**src/rtl/meta_sweep_ctrl_pkg.sv**
```systemverilog
// Shared types and defaults for the meta_detector window sweep controller.
// Holds the FSM state encoding, parameter defaults and the saturation ceiling.
package meta_sweep_ctrl_pkg;

  localparam int unsigned SEL_W_DEF      = 4;
  localparam int unsigned CNT_W_DEF      = 16;
  localparam int unsigned SETTLE_CYC_DEF = 8;

  // All-ones ceiling; counters slice the low CNT_W bits as their saturation value.
  localparam logic [31:0] CNT_SAT_MAX = 32'hFFFF_FFFF;

  typedef enum logic [2:0] {
    ST_IDLE    = 3'd0,
    ST_SETTLE  = 3'd1,
    ST_MEASURE = 3'd2,
    ST_REPORT  = 3'd3,
    ST_FINISH  = 3'd4
  } sweep_state_t;

endpackage

```
**src/rtl/sat_err_counter.sv**
```systemverilog
// Error-cycle counter with registered clear and enable; holds at all-ones
// instead of wrapping.
module sat_err_counter
  import meta_sweep_ctrl_pkg::*;
#(
  parameter int unsigned CNT_W = CNT_W_DEF
) (
  input  logic             clk,
  input  logic             rst_n,
  input  logic             i_clr,
  input  logic             i_en,
  output logic [CNT_W-1:0] o_count
);

  localparam logic [CNT_W-1:0] SAT_MAX = CNT_SAT_MAX[CNT_W-1:0];

  logic [CNT_W-1:0] r_count;

  always_ff @(posedge clk or negedge rst_n) begin
    if (!rst_n) begin
      r_count <= '0;
    end else if (i_clr) begin
      r_count <= '0;
    end else if (i_en && (r_count != SAT_MAX)) begin
      r_count <= r_count + CNT_W'(1);
    end
  end

  assign o_count = r_count;

endmodule

```
**src/rtl/meta_sweep_ctrl.sv**
```systemverilog
// Steps meta_detector.win_sel across a programmed range, counts error cycles
// per setting, streams each count out and keeps the best setting seen.
//
// state      | meaning
// IDLE       | waiting for start
// SETTLE     | win_sel just changed, let delay line and synchronizers settle
// MEASURE    | count registered error cycles for max(meas_len,1) cycles
// REPORT     | result presented on res_*, wait for res_ready
// FINISH     | one-cycle done pulse, then back to IDLE
module meta_sweep_ctrl
  import meta_sweep_ctrl_pkg::*;
#(
  parameter int unsigned SEL_W      = SEL_W_DEF,
  parameter int unsigned CNT_W      = CNT_W_DEF,
  parameter int unsigned SETTLE_CYC = SETTLE_CYC_DEF
) (
  input  logic             clk,
  input  logic             rst_n,
  input  logic             start,
  input  logic [SEL_W-1:0] sel_lo,
  input  logic [SEL_W-1:0] sel_hi,
  input  logic [CNT_W-1:0] meas_len,
  input  logic             error,
  output logic [SEL_W-1:0] win_sel,
  output logic             busy,
  output logic             res_valid,
  input  logic             res_ready,
  output logic [SEL_W-1:0] res_sel,
  output logic [CNT_W-1:0] res_count,
  output logic             done,
  output logic [SEL_W-1:0] best_sel,
  output logic [CNT_W-1:0] best_count
);

  localparam int unsigned SET_W = $clog2(SETTLE_CYC);
  localparam int unsigned TMR_W = (CNT_W > SET_W) ? CNT_W : SET_W;
  localparam logic [TMR_W-1:0] SETTLE_LOAD = TMR_W'(SETTLE_CYC - 1);

  sweep_state_t     r_state;
  sweep_state_t     w_state_nxt;
  logic [SEL_W-1:0] r_win_sel;
  logic [SEL_W-1:0] r_sel_hi;
  logic [CNT_W-1:0] r_meas_len;
  logic [TMR_W-1:0] r_timer;
  logic [SEL_W-1:0] r_best_sel;
  logic [CNT_W-1:0] r_best_count;
  logic             r_err_q;

  logic             w_accept;
  logic             w_range_ok;
  logic             w_tmr_zero;
  logic             w_clr_cnt;
  logic             w_cnt_en;
  logic             w_hs;
  logic             w_last;
  logic             w_busy;
  logic             w_res_valid;
  logic             w_done;
  logic [CNT_W-1:0] w_meas_last;
  logic [CNT_W-1:0] w_count;

  assign w_range_ok  = (sel_lo <= sel_hi);
  assign w_tmr_zero  = (r_timer == '0);
  assign w_last      = (r_win_sel == r_sel_hi);
  // meas_len of zero still measures for one cycle.
  assign w_meas_last = (r_meas_len == '0) ? '0 : (r_meas_len - CNT_W'(1));

  always_ff @(posedge clk or negedge rst_n) begin
    if (!rst_n) begin
      r_state <= ST_IDLE;
    end else begin
      r_state <= w_state_nxt;
    end
  end

  always_comb begin
    w_state_nxt = r_state;
    w_accept    = 1'b0;
    w_clr_cnt   = 1'b0;
    w_cnt_en    = 1'b0;
    w_hs        = 1'b0;
    w_busy      = 1'b1;
    w_res_valid = 1'b0;
    w_done      = 1'b0;
    case (r_state)
      ST_IDLE: begin
        w_busy = 1'b0;
        if (start) begin
          w_accept    = 1'b1;
          w_state_nxt = w_range_ok ? ST_SETTLE : ST_FINISH;
        end
      end
      ST_SETTLE: begin
        if (w_tmr_zero) begin
          w_clr_cnt   = 1'b1;
          w_state_nxt = ST_MEASURE;
        end
      end
      ST_MEASURE: begin
        w_cnt_en = r_err_q;
        if (w_tmr_zero) begin
          w_state_nxt = ST_REPORT;
        end
      end
      ST_REPORT: begin
        w_res_valid = 1'b1;
        if (res_ready) begin
          w_hs        = 1'b1;
          w_state_nxt = w_last ? ST_FINISH : ST_SETTLE;
        end
      end
      ST_FINISH: begin
        w_done      = 1'b1;
        w_state_nxt = ST_IDLE;
      end
      default: begin
        w_busy      = 1'b0;
        w_state_nxt = ST_IDLE;
      end
    endcase
  end

  always_ff @(posedge clk or negedge rst_n) begin
    if (!rst_n) begin
      r_err_q      <= 1'b0;
      r_win_sel    <= '0;
      r_sel_hi     <= '0;
      r_meas_len   <= '0;
      r_timer      <= '0;
      r_best_sel   <= '0;
      r_best_count <= '0;
    end else begin
      r_err_q <= error;
      case (r_state)
        ST_IDLE: begin
          if (w_accept) begin
            r_sel_hi     <= sel_hi;
            r_meas_len   <= meas_len;
            r_best_sel   <= '0;
            r_best_count <= '0;
            r_timer      <= SETTLE_LOAD;
            if (w_range_ok) begin
              r_win_sel <= sel_lo;
            end
          end
        end
        ST_SETTLE: begin
          r_timer <= w_tmr_zero ? TMR_W'(w_meas_last) : (r_timer - TMR_W'(1));
        end
        ST_MEASURE: begin
          if (!w_tmr_zero) begin
            r_timer <= r_timer - TMR_W'(1);
          end
        end
        ST_REPORT: begin
          if (w_hs) begin
            // Strict compare keeps the lower setting on ties.
            if (w_count > r_best_count) begin
              r_best_sel   <= r_win_sel;
              r_best_count <= w_count;
            end
            // Checked before incrementing so the top setting never wraps.
            if (!w_last) begin
              r_win_sel <= r_win_sel + SEL_W'(1);
              r_timer   <= SETTLE_LOAD;
            end
          end
        end
        default: ;
      endcase
    end
  end

  sat_err_counter #(
    .CNT_W (CNT_W)
  ) u_err_cnt (
    .clk     (clk),
    .rst_n   (rst_n),
    .i_clr   (w_clr_cnt),
    .i_en    (w_cnt_en),
    .o_count (w_count)
  );

  assign win_sel    = r_win_sel;
  assign busy       = w_busy;
  assign res_valid  = w_res_valid;
  assign res_sel    = r_win_sel;
  assign res_count  = w_count;
  assign done       = w_done;
  assign best_sel   = r_best_sel;
  assign best_count = r_best_count;

endmodule
```
**config.mk**
```make
export PLATFORM = ihp-sg13g2
export DESIGN_NAME = meta_sweep_ctrl
export DESIGN_NICKNAME = d
export VERILOG_FILES = /design/src/rtl/meta_sweep_ctrl_pkg.sv /design/src/rtl/sat_err_counter.sv /design/src/rtl/meta_sweep_ctrl.sv
export SDC_FILE = /design/constraint.sdc
export NUM_CORES = 1
export LEC_CHECK = 0
export BUFFER_PORTS_ARGS = -buffer_cell sg13g2_buf_2
export CAP_MARGIN = 20
export CORE_MARGIN = 22
export CORE_UTILIZATION = 58
export CTS_CLUSTER_DIAMETER = 50
export DETAILED_ROUTE_END_ITERATION = 7
export PLACE_DENSITY = 0.82
export SLEW_MARGIN = 20
export SYNTH_ARGS = -nofsm -noshare
export SYNTH_HDL_FRONTEND = slang
export SYNTH_SLANG_ARGS = --single-unit
export TNS_END_PERCENT = 1
```
**constraint.sdc**
```tcl
create_clock -name clk -period 1.66 [get_ports clk]
set_input_delay 0.083 -clock clk [delete_from_list [all_inputs] [get_ports clk]]
set_output_delay 0.083 -clock clk [all_outputs]
set_load 0.03 [all_outputs]
```
==> flow_summary_export.csv, run 1 <==
group,metric,value,unit
worst_setup_path,critPathTopFamily,"simple AND/OR/NAND/NOR gates",
power_and_ir_drop,switching_power,0.0005214,W
synthesis,yosysUniqueCellTypes,35,
clock_network,numCtsBuffers,17,
timing,fin_crit,1593,ps
detailed_routing,top_layer,"Metal5",
clock_network,post-cts-setup-buffers,0,
detailed_routing,post-route-drc-count,0,
grt,grt-ovfl-total,0,
detailed_routing,post_drt_wl_per_cell,26.13,um
timing,relSlewSlack,0.8939,
layout,fin_nets,728,
power_and_ir_drop,power,0.003868,W
clock_network,cts_tree,"built",
flow_run,maxCapViolCount,0,
worst_setup_path,startpoint_type,"flop",
detailed_routing,postRouteAntennaNets,0,
detailed_routing,metal2_length,9376,um
grt,grt.total_usage,0.08806,
placement,io_buffers,75,
timing,max_slew.worst_pin.slew,265.9,ps
layout,layout-drive-gt1-share,0.1722,
timing,fin_hold_ws,23.78,ps
synthesis,synth_seq_area_share,0.4518,
clock_network,clkTransAtPathRegs,30,ps
clock_network,clkSinkCount,80,
grt,grt_max_degree,17,
worst_setup_path,cp.required,1870,ps
floorplan,start_util,0.5882,
power_and_ir_drop,power_frac_seq,0.662,
clock_network,root_buffer,"buf_4",
floorplan,die_h,166.3,um
worst_setup_path,setup.worst_path.class,"flop to flop",
power_and_ir_drop,netSwitchingFraction,0.1348,
synthesis,synth_warnings,1,
placement,dp_hpwl,13710,um
power_and_ir_drop,pwr_density_cell,374.2,nW/um^2
synthesis,synth_top_area_share,0.4518,
synthesis,yosysMostFrequentCell,"dfrbpq_1",
power_and_ir_drop,ir_drop,14.24,mV
synthesis,syn-cell-area,8675,sq um
synthesis,syn-num-nets,584,
synthesis,synthTopCellsByArea,"dfrbpq_1 45%, nor2_1 5.8%, o21ai_1 5.2%",
layout,syn2layout_area_growth,19.16,%
floorplan,pin_count,76,
floorplan,rows,32,
detailed_routing,dr_total_vias,4428,
worst_setup_path,worst_path_most_repeated_cell,"o21ai_1",
worst_setup_path,worst_setup_path_end_kind,"flop",
floorplan,dieArea,27650,sq um
worst_hold_path,hold_class,"input pin to flop",
timing,drv_fanout,1,
power_and_ir_drop,combPwrFrac,0.028,
timing,hold_viol_final,0,
synthesis,synth-seq-cells,80,
timing,setup_violations,0,
detailed_routing,wl,18210,um
grt,grt_pass1_wl,28500,um
detailed_routing,route.metal4.wl,922,um
worst_setup_path,crit_fanout,8,
grt,grt_pass1_vias,4420,
timing,rsz0062_at_grt,"yes",
worst_setup_path,cp.arrival,1800,ps
placement,gp_congestion,0.5550,
worst_setup_path,crit_slowest_cell,"nor4_2",
detailed_routing,vias_per_cell,6.353,
floorplan,nWellTaps,0,
worst_setup_path,crit_chain,"nor4_2 -> nand3_1 -> or3_1 -> o21ai_1 -> buf_4 -> nor2_1 -> o21ai_1 -> o21ai_1",
run_status,violations,"max-fanout violations",
run_status,outcome,"finished, violations left",
layout,antenna_cells,0,
timing,timing.final.max_slew_violations,0,
grt,antenna_found_initial,0,
timing,max_freq,0.6276,GHz
power_and_ir_drop,clkPwrFrac,0.310,
clock_network,htreeDepth,4,
synthesis,avgSynthCellArea,15.63,sq um
worst_setup_path,timing.critical_path.buf_inv,1,
power_and_ir_drop,p_leak,350.0,nW
synthesis,yosysTopAreaCell,"dfrbpq_1",
clock_network,insertion_delay,330,ps
timing,fin_skew,5.115,ps
worst_setup_path,critPathMaxStageDelay,260,ps
timing,period_share,0.9599,
floorplan,design.core.area,14750,sq um
floorplan,die_width,166.3,um
detailed_routing,wl_metal3,7905,um
synthesis,synth_common_cells,"80 x dfrbpq_1, 69 x nor2_1, 50 x o21ai_1",
detailed_routing,drtPass1Iterations,4,
synthesis,ys.flop_type,"dfrbpq_1",
power_and_ir_drop,internal_power,0.003347,W
detailed_routing,drt_iter0_markers,247,
synthesis,postSynthCellCount,555,
clock_network,clockBufferDepth,2,
==> routing by layer <==
layer	up-vias	track usage
Metal5	-	0
Metal4	2	0.003083
Metal2	2005	0.2226
Metal3	177	0.1370
Metal1	2244	-
==> worst min-delay path, delay by kind of cell <==
kind            cells  cell delay, ps
compound gates      1              80
simple gates        2              90
buf+inv             1              70
==> flip-flops by register name, summed over array words and instances, names as in the netlist <==
| name | cells |
|---|---|
| r_meas_len | 16 |
| res_sel | 4 |
| u_err_cnt.o_count | 16 |
| r_sel_hi | 4 |
| best_count | 16 |
| r_err_q | 1 |
| r_state | 3 |
| r_timer | 16 |
| best_sel | 4 |
==> timing repair <==
action                     4_1_cts  5_1_grt
gates resized for setup          0       13
hold endpoints to repair        29        0
setup endpoints to repair        0       28
hold buffers                    27        0
==> cells by family (layout without fill, tap and decap cells) <==
group | count (synthesis) | after routing | share of synthesized area
AOI/OAI and AO/OA | 117 | 117 | 0.1409
DFF | 80 | 80 | 0.4518
muxes | 20 | 20 | 0.04183
xor gates and xnor gates | 35 | 35 | 0.05857
buffers and inverters | 66 | 208 | 0.06233
and+or+nand+nor | 237 | 237 | 0.2445
==> cells in the final DEF, fill, tap and decap left out, types with 20 or more instances in the layout <==
master / count
nor2_1: 69
nand2b_1: 25
nand2_1: 40
dlygate4sd3_1: 27
xnor2_1: 23
dfrbpq_1: 80
a21o_1: 23
buf_1: 57
a21oi_1: 22
o21ai_1: 50
inv_1: 24
buf_2: 82
mux2_1: 20
==> power by group through the flow <==
stage	clock [W]	sequential, W	combinational (W)
after floorplan	0	0.00259	0.00000972
after global placement	0	0.00259	0.0000656
after detailed placement	0	0.00259	0.0000681
after CTS	0.00122	0.00256	0.000107
after global routing	0.00129	0.00256	0.000117
final	0.00120	0.00256	0.000110
==> per-stage QoR <==
step | area [sq um] | utilization | worst slack, ps | instances | TNS (ps)
floorplan | 8675 | - | 150.1 | 555 | 0
global placement | 9422 | 0.6389 | 113.1 | 653 | 0
detailed placement | 9422 | 0.6389 | 22.22 | 653 | 0
CTS | 10260 | 0.6954 | 6.952 | 697 | 0
global route | 10340 | 0.7009 | -10.02 | 697 | -10.02
finish | 10340 | 0.7009 | 66.62 | 697 | 0
==> worst paths after layout <==
check                                         from                      end  slack [ps]  depth (start not counted)
max                         r_timer[1]$_DFFE_PN0P_   r_timer[4]$_DFFE_PN0P_          70                          8
min                                      res_ready   r_state[1]$_DFFE_PN0P_          20                          4
max reg2reg                 r_timer[1]$_DFFE_PN0P_   r_timer[4]$_DFFE_PN0P_          70                          8
min reg2reg                r_timer[13]$_DFFE_PN0P_  r_timer[13]$_DFFE_PN0P_         300                          2
max in group asynchronous                    rst_n   res_sel[3]$_DFFE_PN0P_         780                          4
min in group asynchronous                    rst_n   r_timer[8]$_DFFE_PN0P_         330                          2
==> final cells by class <==
| class | count | area [sq um] |
|---|---|---|
| Timing Repair Buffer | 167 | 1613 |
| Fill cell | 672 | 4411 |
| Multi-Input combinational cell | 409 | 4282 |
| Clock buffer | 17 | 391.9 |
| Inverter | 24 | 130.6 |
| Sequential cell | 80 | 3919 |
No activity file was read; power rests on OpenSTA's default activity.
==> inputs of run 2 (changes only) <==
--- a/config.mk
+++ b/config.mk
@@ -9,6 +9,7 @@
 export CAP_MARGIN = 20
 export CORE_MARGIN = 22
 export CORE_UTILIZATION = 58
+export CTS_BUF_LIST = sg13g2_buf_8 sg13g2_buf_16
 export CTS_CLUSTER_DIAMETER = 50
 export DETAILED_ROUTE_END_ITERATION = 7
 export PLACE_DENSITY = 0.82
==> run 2 against run 1 <==
Compared with the run above: count of clock-buffer cells in the layout is the same; critical path depth shrank 1; clock skew grew 0.94 ps; setup slack lost 16 ps; combinational power shrank 6%; the flow still finishes with violations (max-fanout violations).
==> flow_summary_export.csv, run 2 (synthesis gave the netlist of run 1 again) <==
group,metric,value,unit
grt,grt_pass1_vias,4382,
timing,fin_skew,6.055,ps
timing,fin_hold_ws,9.860,ps
grt,grt-ovfl-total,0,
worst_setup_path,crit_chain,"or4_1 -> nor4_2 -> nand3_1 -> nor2_2 -> mux2_1 -> a21oi_1 -> o21ai_1",
clock_network,root_buffer,"buf_8",
worst_hold_path,hold_class,"input pin to flop",
timing,hold_viol_final,0,
clock_network,clkSinkCount,80,
placement,dp_hpwl,13710,um
detailed_routing,drtPass1Iterations,5,
detailed_routing,drt_iter0_markers,284,
flow_run,maxCapViolCount,0,
placement,gp_congestion,0.5550,
worst_setup_path,rr_worst_depth,7,
worst_setup_path,startpoint_type,"flop",
detailed_routing,post_drt_wl_per_cell,26.08,um
detailed_routing,top_layer,"Metal5",
grt,antenna_found_initial,0,
run_status,violations,"max-fanout violations",
timing,rsz0062_at_grt,"yes",
floorplan,pin_count,76,
grt,grt.total_usage,0.08785,
timing,drv_fanout,1,
worst_setup_path,cp.arrival,1770,ps
clock_network,post-cts-setup-buffers,0,
placement,io_buffers,75,
worst_setup_path,crit_fanout,6,
floorplan,start_util,0.5882,
detailed_routing,dr_total_vias,4432,
timing,fin_crit,1610,ps
power_and_ir_drop,pwr_density_cell,441.6,nW/um^2
clock_network,htreeDepth,4,
detailed_routing,wl,18070,um
clock_network,cts_tree,"built",
timing,period_share,0.9697,
layout,fin_nets,724,
worst_setup_path,worst_setup_path_end_kind,"flop",
timing,relSlewSlack,0.8783,
floorplan,dieArea,27650,sq um
timing,setup_violations,0,
layout,antenna_cells,0,
detailed_routing,metal2_length,9375,um
detailed_routing,postRouteAntennaNets,0,
floorplan,design.core.area,14750,sq um
detailed_routing,route.metal4.wl,759,um
timing,timing.final.max_slew_violations,0,
clock_network,insertion_delay,290,ps
worst_setup_path,critPathMaxStageDelay,290,ps
worst_setup_path,setup.worst_path.class,"flop to flop",
timing,max_slew.worst_pin.slew,305.1,ps
detailed_routing,vias_per_cell,6.395,
placement,preCtsSetupSlack,22.22,ps
timing,timing.final.ws_setup,50.36,ps
power_and_ir_drop,ir_drop,9.515,mV
worst_setup_path,crit_slowest_cell,"or4_1",
layout,final_util,0.7210,
clock_network,numCtsBuffers,17,
run_status,outcome,"finished, violations left",
clock_network,clkTransAtPathRegs,30,ps
power_and_ir_drop,p_leak,343.6,nW
floorplan,nWellTaps,0,
timing,max_freq,0.6213,GHz
detailed_routing,wl_metal3,7918,um
grt,grt_max_degree,17,
worst_setup_path,cp.required,1820,ps
layout,final_cell_mix,"84 x buf_2, 80 x dfrbpq_1, 69 x nor2_1",
clock_network,clockBufferDepth,2,
layout,layout_commonest_cell,"buf_2",
floorplan,die_h,166.3,um
floorplan,rows,32,
grt,grt_pass1_wl,28380,um
floorplan,die_width,166.3,um
worst_hold_path,hold_depth,3,
detailed_routing,post-route-drc-count,0,
layout,syn2layout_area_growth,22.57,%
layout,layout-drive-gt1-share,0.1760,
==> run 2: cell count changes in the layout (fill, tap and decap cells not counted), sizes merged <==
cell / previous run / this run
dlygate4sd3: 27 / 23
==> run 2: area by class of cell <==
type                    instances  area [sq um]
multi-input cells             409          4289
fillers                       641          4115
flip-flops and latches         80          3919
repair buffers                163          1544
clock buffers                  17         749.3
inverters                      24         130.6
==> run 2: worst paths after layout <==
check	start	to	slack [ps]
max	r_meas_len[0]$_DFFE_PN0P_	r_timer[14]$_DFFE_PN0P_	50
min	sel_lo[3]	res_sel[3]$_DFFE_PN0P_	10
max reg2reg	r_meas_len[0]$_DFFE_PN0P_	r_timer[14]$_DFFE_PN0P_	50
min reg2reg	r_timer[13]$_DFFE_PN0P_	r_timer[13]$_DFFE_PN0P_	290
max in group asynchronous	rst_n	best_count[10]$_DFFE_PN0P_	750
min in group asynchronous	rst_n	r_timer[8]$_DFFE_PN0P_	370
==> run 2: routing by layer <==
layer,up-vias,track usage
Metal2,2050,0.2225
Metal4,2,0.001136
Metal3,150,0.1378
Metal1,2230,-
Metal5,-,0
==> run 2: power by group <==
part	switching (W)	internal (W)	total, W
clock	0.000589	0.00144	0.00203
combinational	0.0000468	0.0000561	0.000103
sequential	0.000000109	0.00256	0.00256
==> run 2: per-stage QoR <==
step / TNS, ps / total power (W) / instances / area [sq um]
floorplan: 0 / 0.002598 / 555 / 8675
global placement: 0 / 0.002652 / 653 / 9422
detailed placement: 0 / 0.002654 / 653 / 9422
CTS: 0 / 0.004715 / 693 / 10560
global route: -29.64 / 0.004797 / 693 / 10630
finish: 0 / 0.004695 / 693 / 10630
==> run 2: what timing repair did <==
item | in CTS | in global routing
cloned | 0 | 0
hold endpoints to repair | 25 | 0
pin swaps | 0 | 4
hold buffers | 23 | 0
setup endpoints to repair | 7 | 29
resized for setup | 1 | 13
==> run 2: worst max-delay path, delay by kind of cell (launching register included) <==
kind,cells,cell delay (ps)
compound gates,2,200
simple gates,4,840
mux,1,190
flops,1,230
==> inputs of run 3 (changes only) <==
--- a/config.mk
+++ b/config.mk
@@ -8,11 +8,11 @@
 export BUFFER_PORTS_ARGS = -buffer_cell sg13g2_buf_2
 export CAP_MARGIN = 20
 export CORE_MARGIN = 22
-export CORE_UTILIZATION = 58
+export CORE_UTILIZATION = 52
 export CTS_BUF_LIST = sg13g2_buf_8 sg13g2_buf_16
 export CTS_CLUSTER_DIAMETER = 50
 export DETAILED_ROUTE_END_ITERATION = 7
-export PLACE_DENSITY = 0.82
+export PLACE_DENSITY = 0.78
 export SLEW_MARGIN = 20
 export SYNTH_ARGS = -nofsm -noshare
 export SYNTH_HDL_FRONTEND = slang
==> constraint.sdc (replaced) <==
create_clock -name clk -period 1.3 [get_ports clk]
set_input_delay 0.065 -clock clk [delete_from_list [all_inputs] [get_ports clk]]
set_output_delay 0.065 -clock clk [all_outputs]
set_load 0.03 [all_outputs]
==> run 3 against run 2 <==
Compared with the run above: the flow finishes with violations (max-fanout violations, negative setup slack); worst hold slack better by 2.0 ps; routed wire length up 17%; power up 30%; count of clock-buffer cells in the layout unchanged; cell area up 11%; cell count up 18%; clock skew up 4.6 ps; non-clock buffer count up 117; via count up 13%; clock power up 33%; sequential share of layout area down 3.4 points; largest power group unchanged.
==> flow_summary_export.csv, run 3 (synthesis gave the netlist of run 1 again) <==
group,metric,value,unit
timing,fin_skew,10.68,ps
layout,fin_cells,820,
worst_setup_path,cp.arrival,1630,ps
detailed_routing,post_drt_wl_per_cell,25.83,um
clock_network,clkSinkCount,80,
power_and_ir_drop,p_leak,374.6,nW
power_and_ir_drop,ir_drop,11.46,mV
floorplan,start_util,0.5406,
clock_network,clkTransAtPathRegs,30,ps
worst_setup_path,startpoint_type,"flop",
placement,gp_congestion,0.5551,
timing,timing.final.max_slew_violations,0,
clock_network,htreeDepth,4,
floorplan,die_h,173.2,um
grt,gr-usage-metal3,0.1411,
timing,max_freq,0.6791,GHz
run_status,outcome,"finished, violations left",
grt,grt.total_usage,0.09475,
floorplan,pin_count,76,
floorplan,die_width,173.2,um
grt,grt_pass1_vias,4970,
timing,max_slew.worst_pin.slew,238.3,ps
floorplan,dieArea,29980,sq um
timing,fin_crit,1473,ps
detailed_routing,dr_total_vias,5006,
floorplan,rows,33,
floorplan,nWellTaps,0,
detailed_routing,postRouteAntennaNets,0,
flow_run,maxCapViolCount,0,
layout,layout-drive-gt1-share,0.2146,
layout,fin_nets,841,
detailed_routing,wl,21180,um
timing,hold_viol_final,0,
layout,final_util,0.7347,
placement,dp_hpwl,15370,um
grt,antenna_found_initial,0,
layout,final_cell_mix,"135 x buf_1, 106 x buf_2, 69 x dfrbpq_1",
floorplan,design.core.area,16050,sq um
timing,timing.final.ws_setup,-172.6,ps
timing,setup_violations,50,
worst_hold_path,hold_class,"input pin to flop",
timing,rsz0062_at_grt,"yes",
detailed_routing,vias_per_cell,6.105,
clock_network,clockBufferDepth,2,
clock_network,insertion_delay,300,ps
grt,grt_pass1_wl,33210,um
detailed_routing,drtPass1Iterations,4,
worst_setup_path,cp.required,1450,ps
grt,metal2_usage,0.2467,
grt,gr-usage-metal4,0.004334,
placement,place_inst,758,
grt,top_usage_layer,"Metal2",
worst_setup_path,crit_fanout,5,
worst_setup_path,worst_setup_path_end_kind,"flop",
clock_network,root_buffer,"buf_8",
layout,syn2layout_area_growth,35.91,%
timing,relSlewSlack,0.9050,
layout,layout_commonest_cell,"buf_1",
timing,drv_fanout,1,
timing,period_share,1.133,
grt,grt-ovfl-total,0,
detailed_routing,drt_iter0_markers,317,
grt,grt_max_degree,17,
run_status,violations,"max-fanout violations, negative setup slack",
detailed_routing,post-route-drc-count,0,
clock_network,cts_tree,"built",
power_and_ir_drop,pwr_density_cell,518.8,nW/um^2
clock_network,numCtsBuffers,17,
layout,antenna_cells,0,
worst_setup_path,setup.worst_path.class,"flop to flop",
placement,io_buffers,75,
-- run 3: layer usage --
metal	up-vias	wire [um]	part of all wire
Metal1	2469	-	-
Metal5	-	19	0.00090
Metal2	2291	10860	0.51
Metal3	244	8913	0.42
Metal4	2	1388	0.066
-- run 3: cell type report --
type	count	area, sq um
repair buffers	280	2591
inverters	24	130.6
multi-input cells	409	4326
clock inverters	10	54.43
fillers	642	4257
flip-flops and latches	80	3939
clock buffers	17	749.3
-- run 3: where the power goes --
group | internal (W) | switching [W]
combinational | 0.0000785 | 0.0000642
clock | 0.00186 | 0.000837
sequential | 0.00328 | 0.000000406
-- run 3: through the flow --
step                      hold slack [ps]  instance area, sq um  setup slack (ps)  power (W)  TNS, ps
after CTS                           9.047                 11710            -126.7   0.006133    -3842
after detailed placement            161.1                 10370            -251.1   0.003393    -7929
after floorplan                     97.23                  8800            -130.4   0.003318    -4434
after global placement              158.3                 10370            -128.9   0.003389    -4561
after global routing                9.535                 11790            -273.1   0.006251   -11200
final                               11.81                 11790            -172.6   0.006117    -6255
-- run 3: worst paths after layout --
path | startpoint | endpoint | slack [ps] | cells past startpoint
min in group asynchronous | rst_n | r_meas_len[3]$_DFFE_PN0P_ | 360 | 2
setup / recovery | r_timer[0]$_DFFE_PN0P_ | r_timer[12]$_DFFE_PN0P_ | -170 | 8
hold reg to reg | r_timer[4]$_DFFE_PN0P_ | r_timer[4]$_DFFE_PN0P_ | 290 | 2
setup reg to reg | r_timer[0]$_DFFE_PN0P_ | r_timer[12]$_DFFE_PN0P_ | -170 | 8
hold / removal | sel_hi[3] | r_sel_hi[3]$_DFFE_PN0P_ | 10 | 2
max in group asynchronous | rst_n | u_err_cnt.o_count[12]$_DFFE_PN0P_ | 470 | 4
-- run 3: critical path, stage by stage, from the launching register on --
cell	delay, ps
dfrbpq_1	180
nor4_2	240
nand3_1	140
buf_4	110
or3_1	160
buf_2	100
nor3_2	170
a22oi_1	120
o21ai_1	120
-- run 3: timing repair --
item	4_1_cts	5_1_grt
resized for setup	18	20
hold buffers	26	0
pin swaps	35	11
endpoints found under the setup margin	50	71
hold endpoints to repair	29	0
setup buffers	6	3
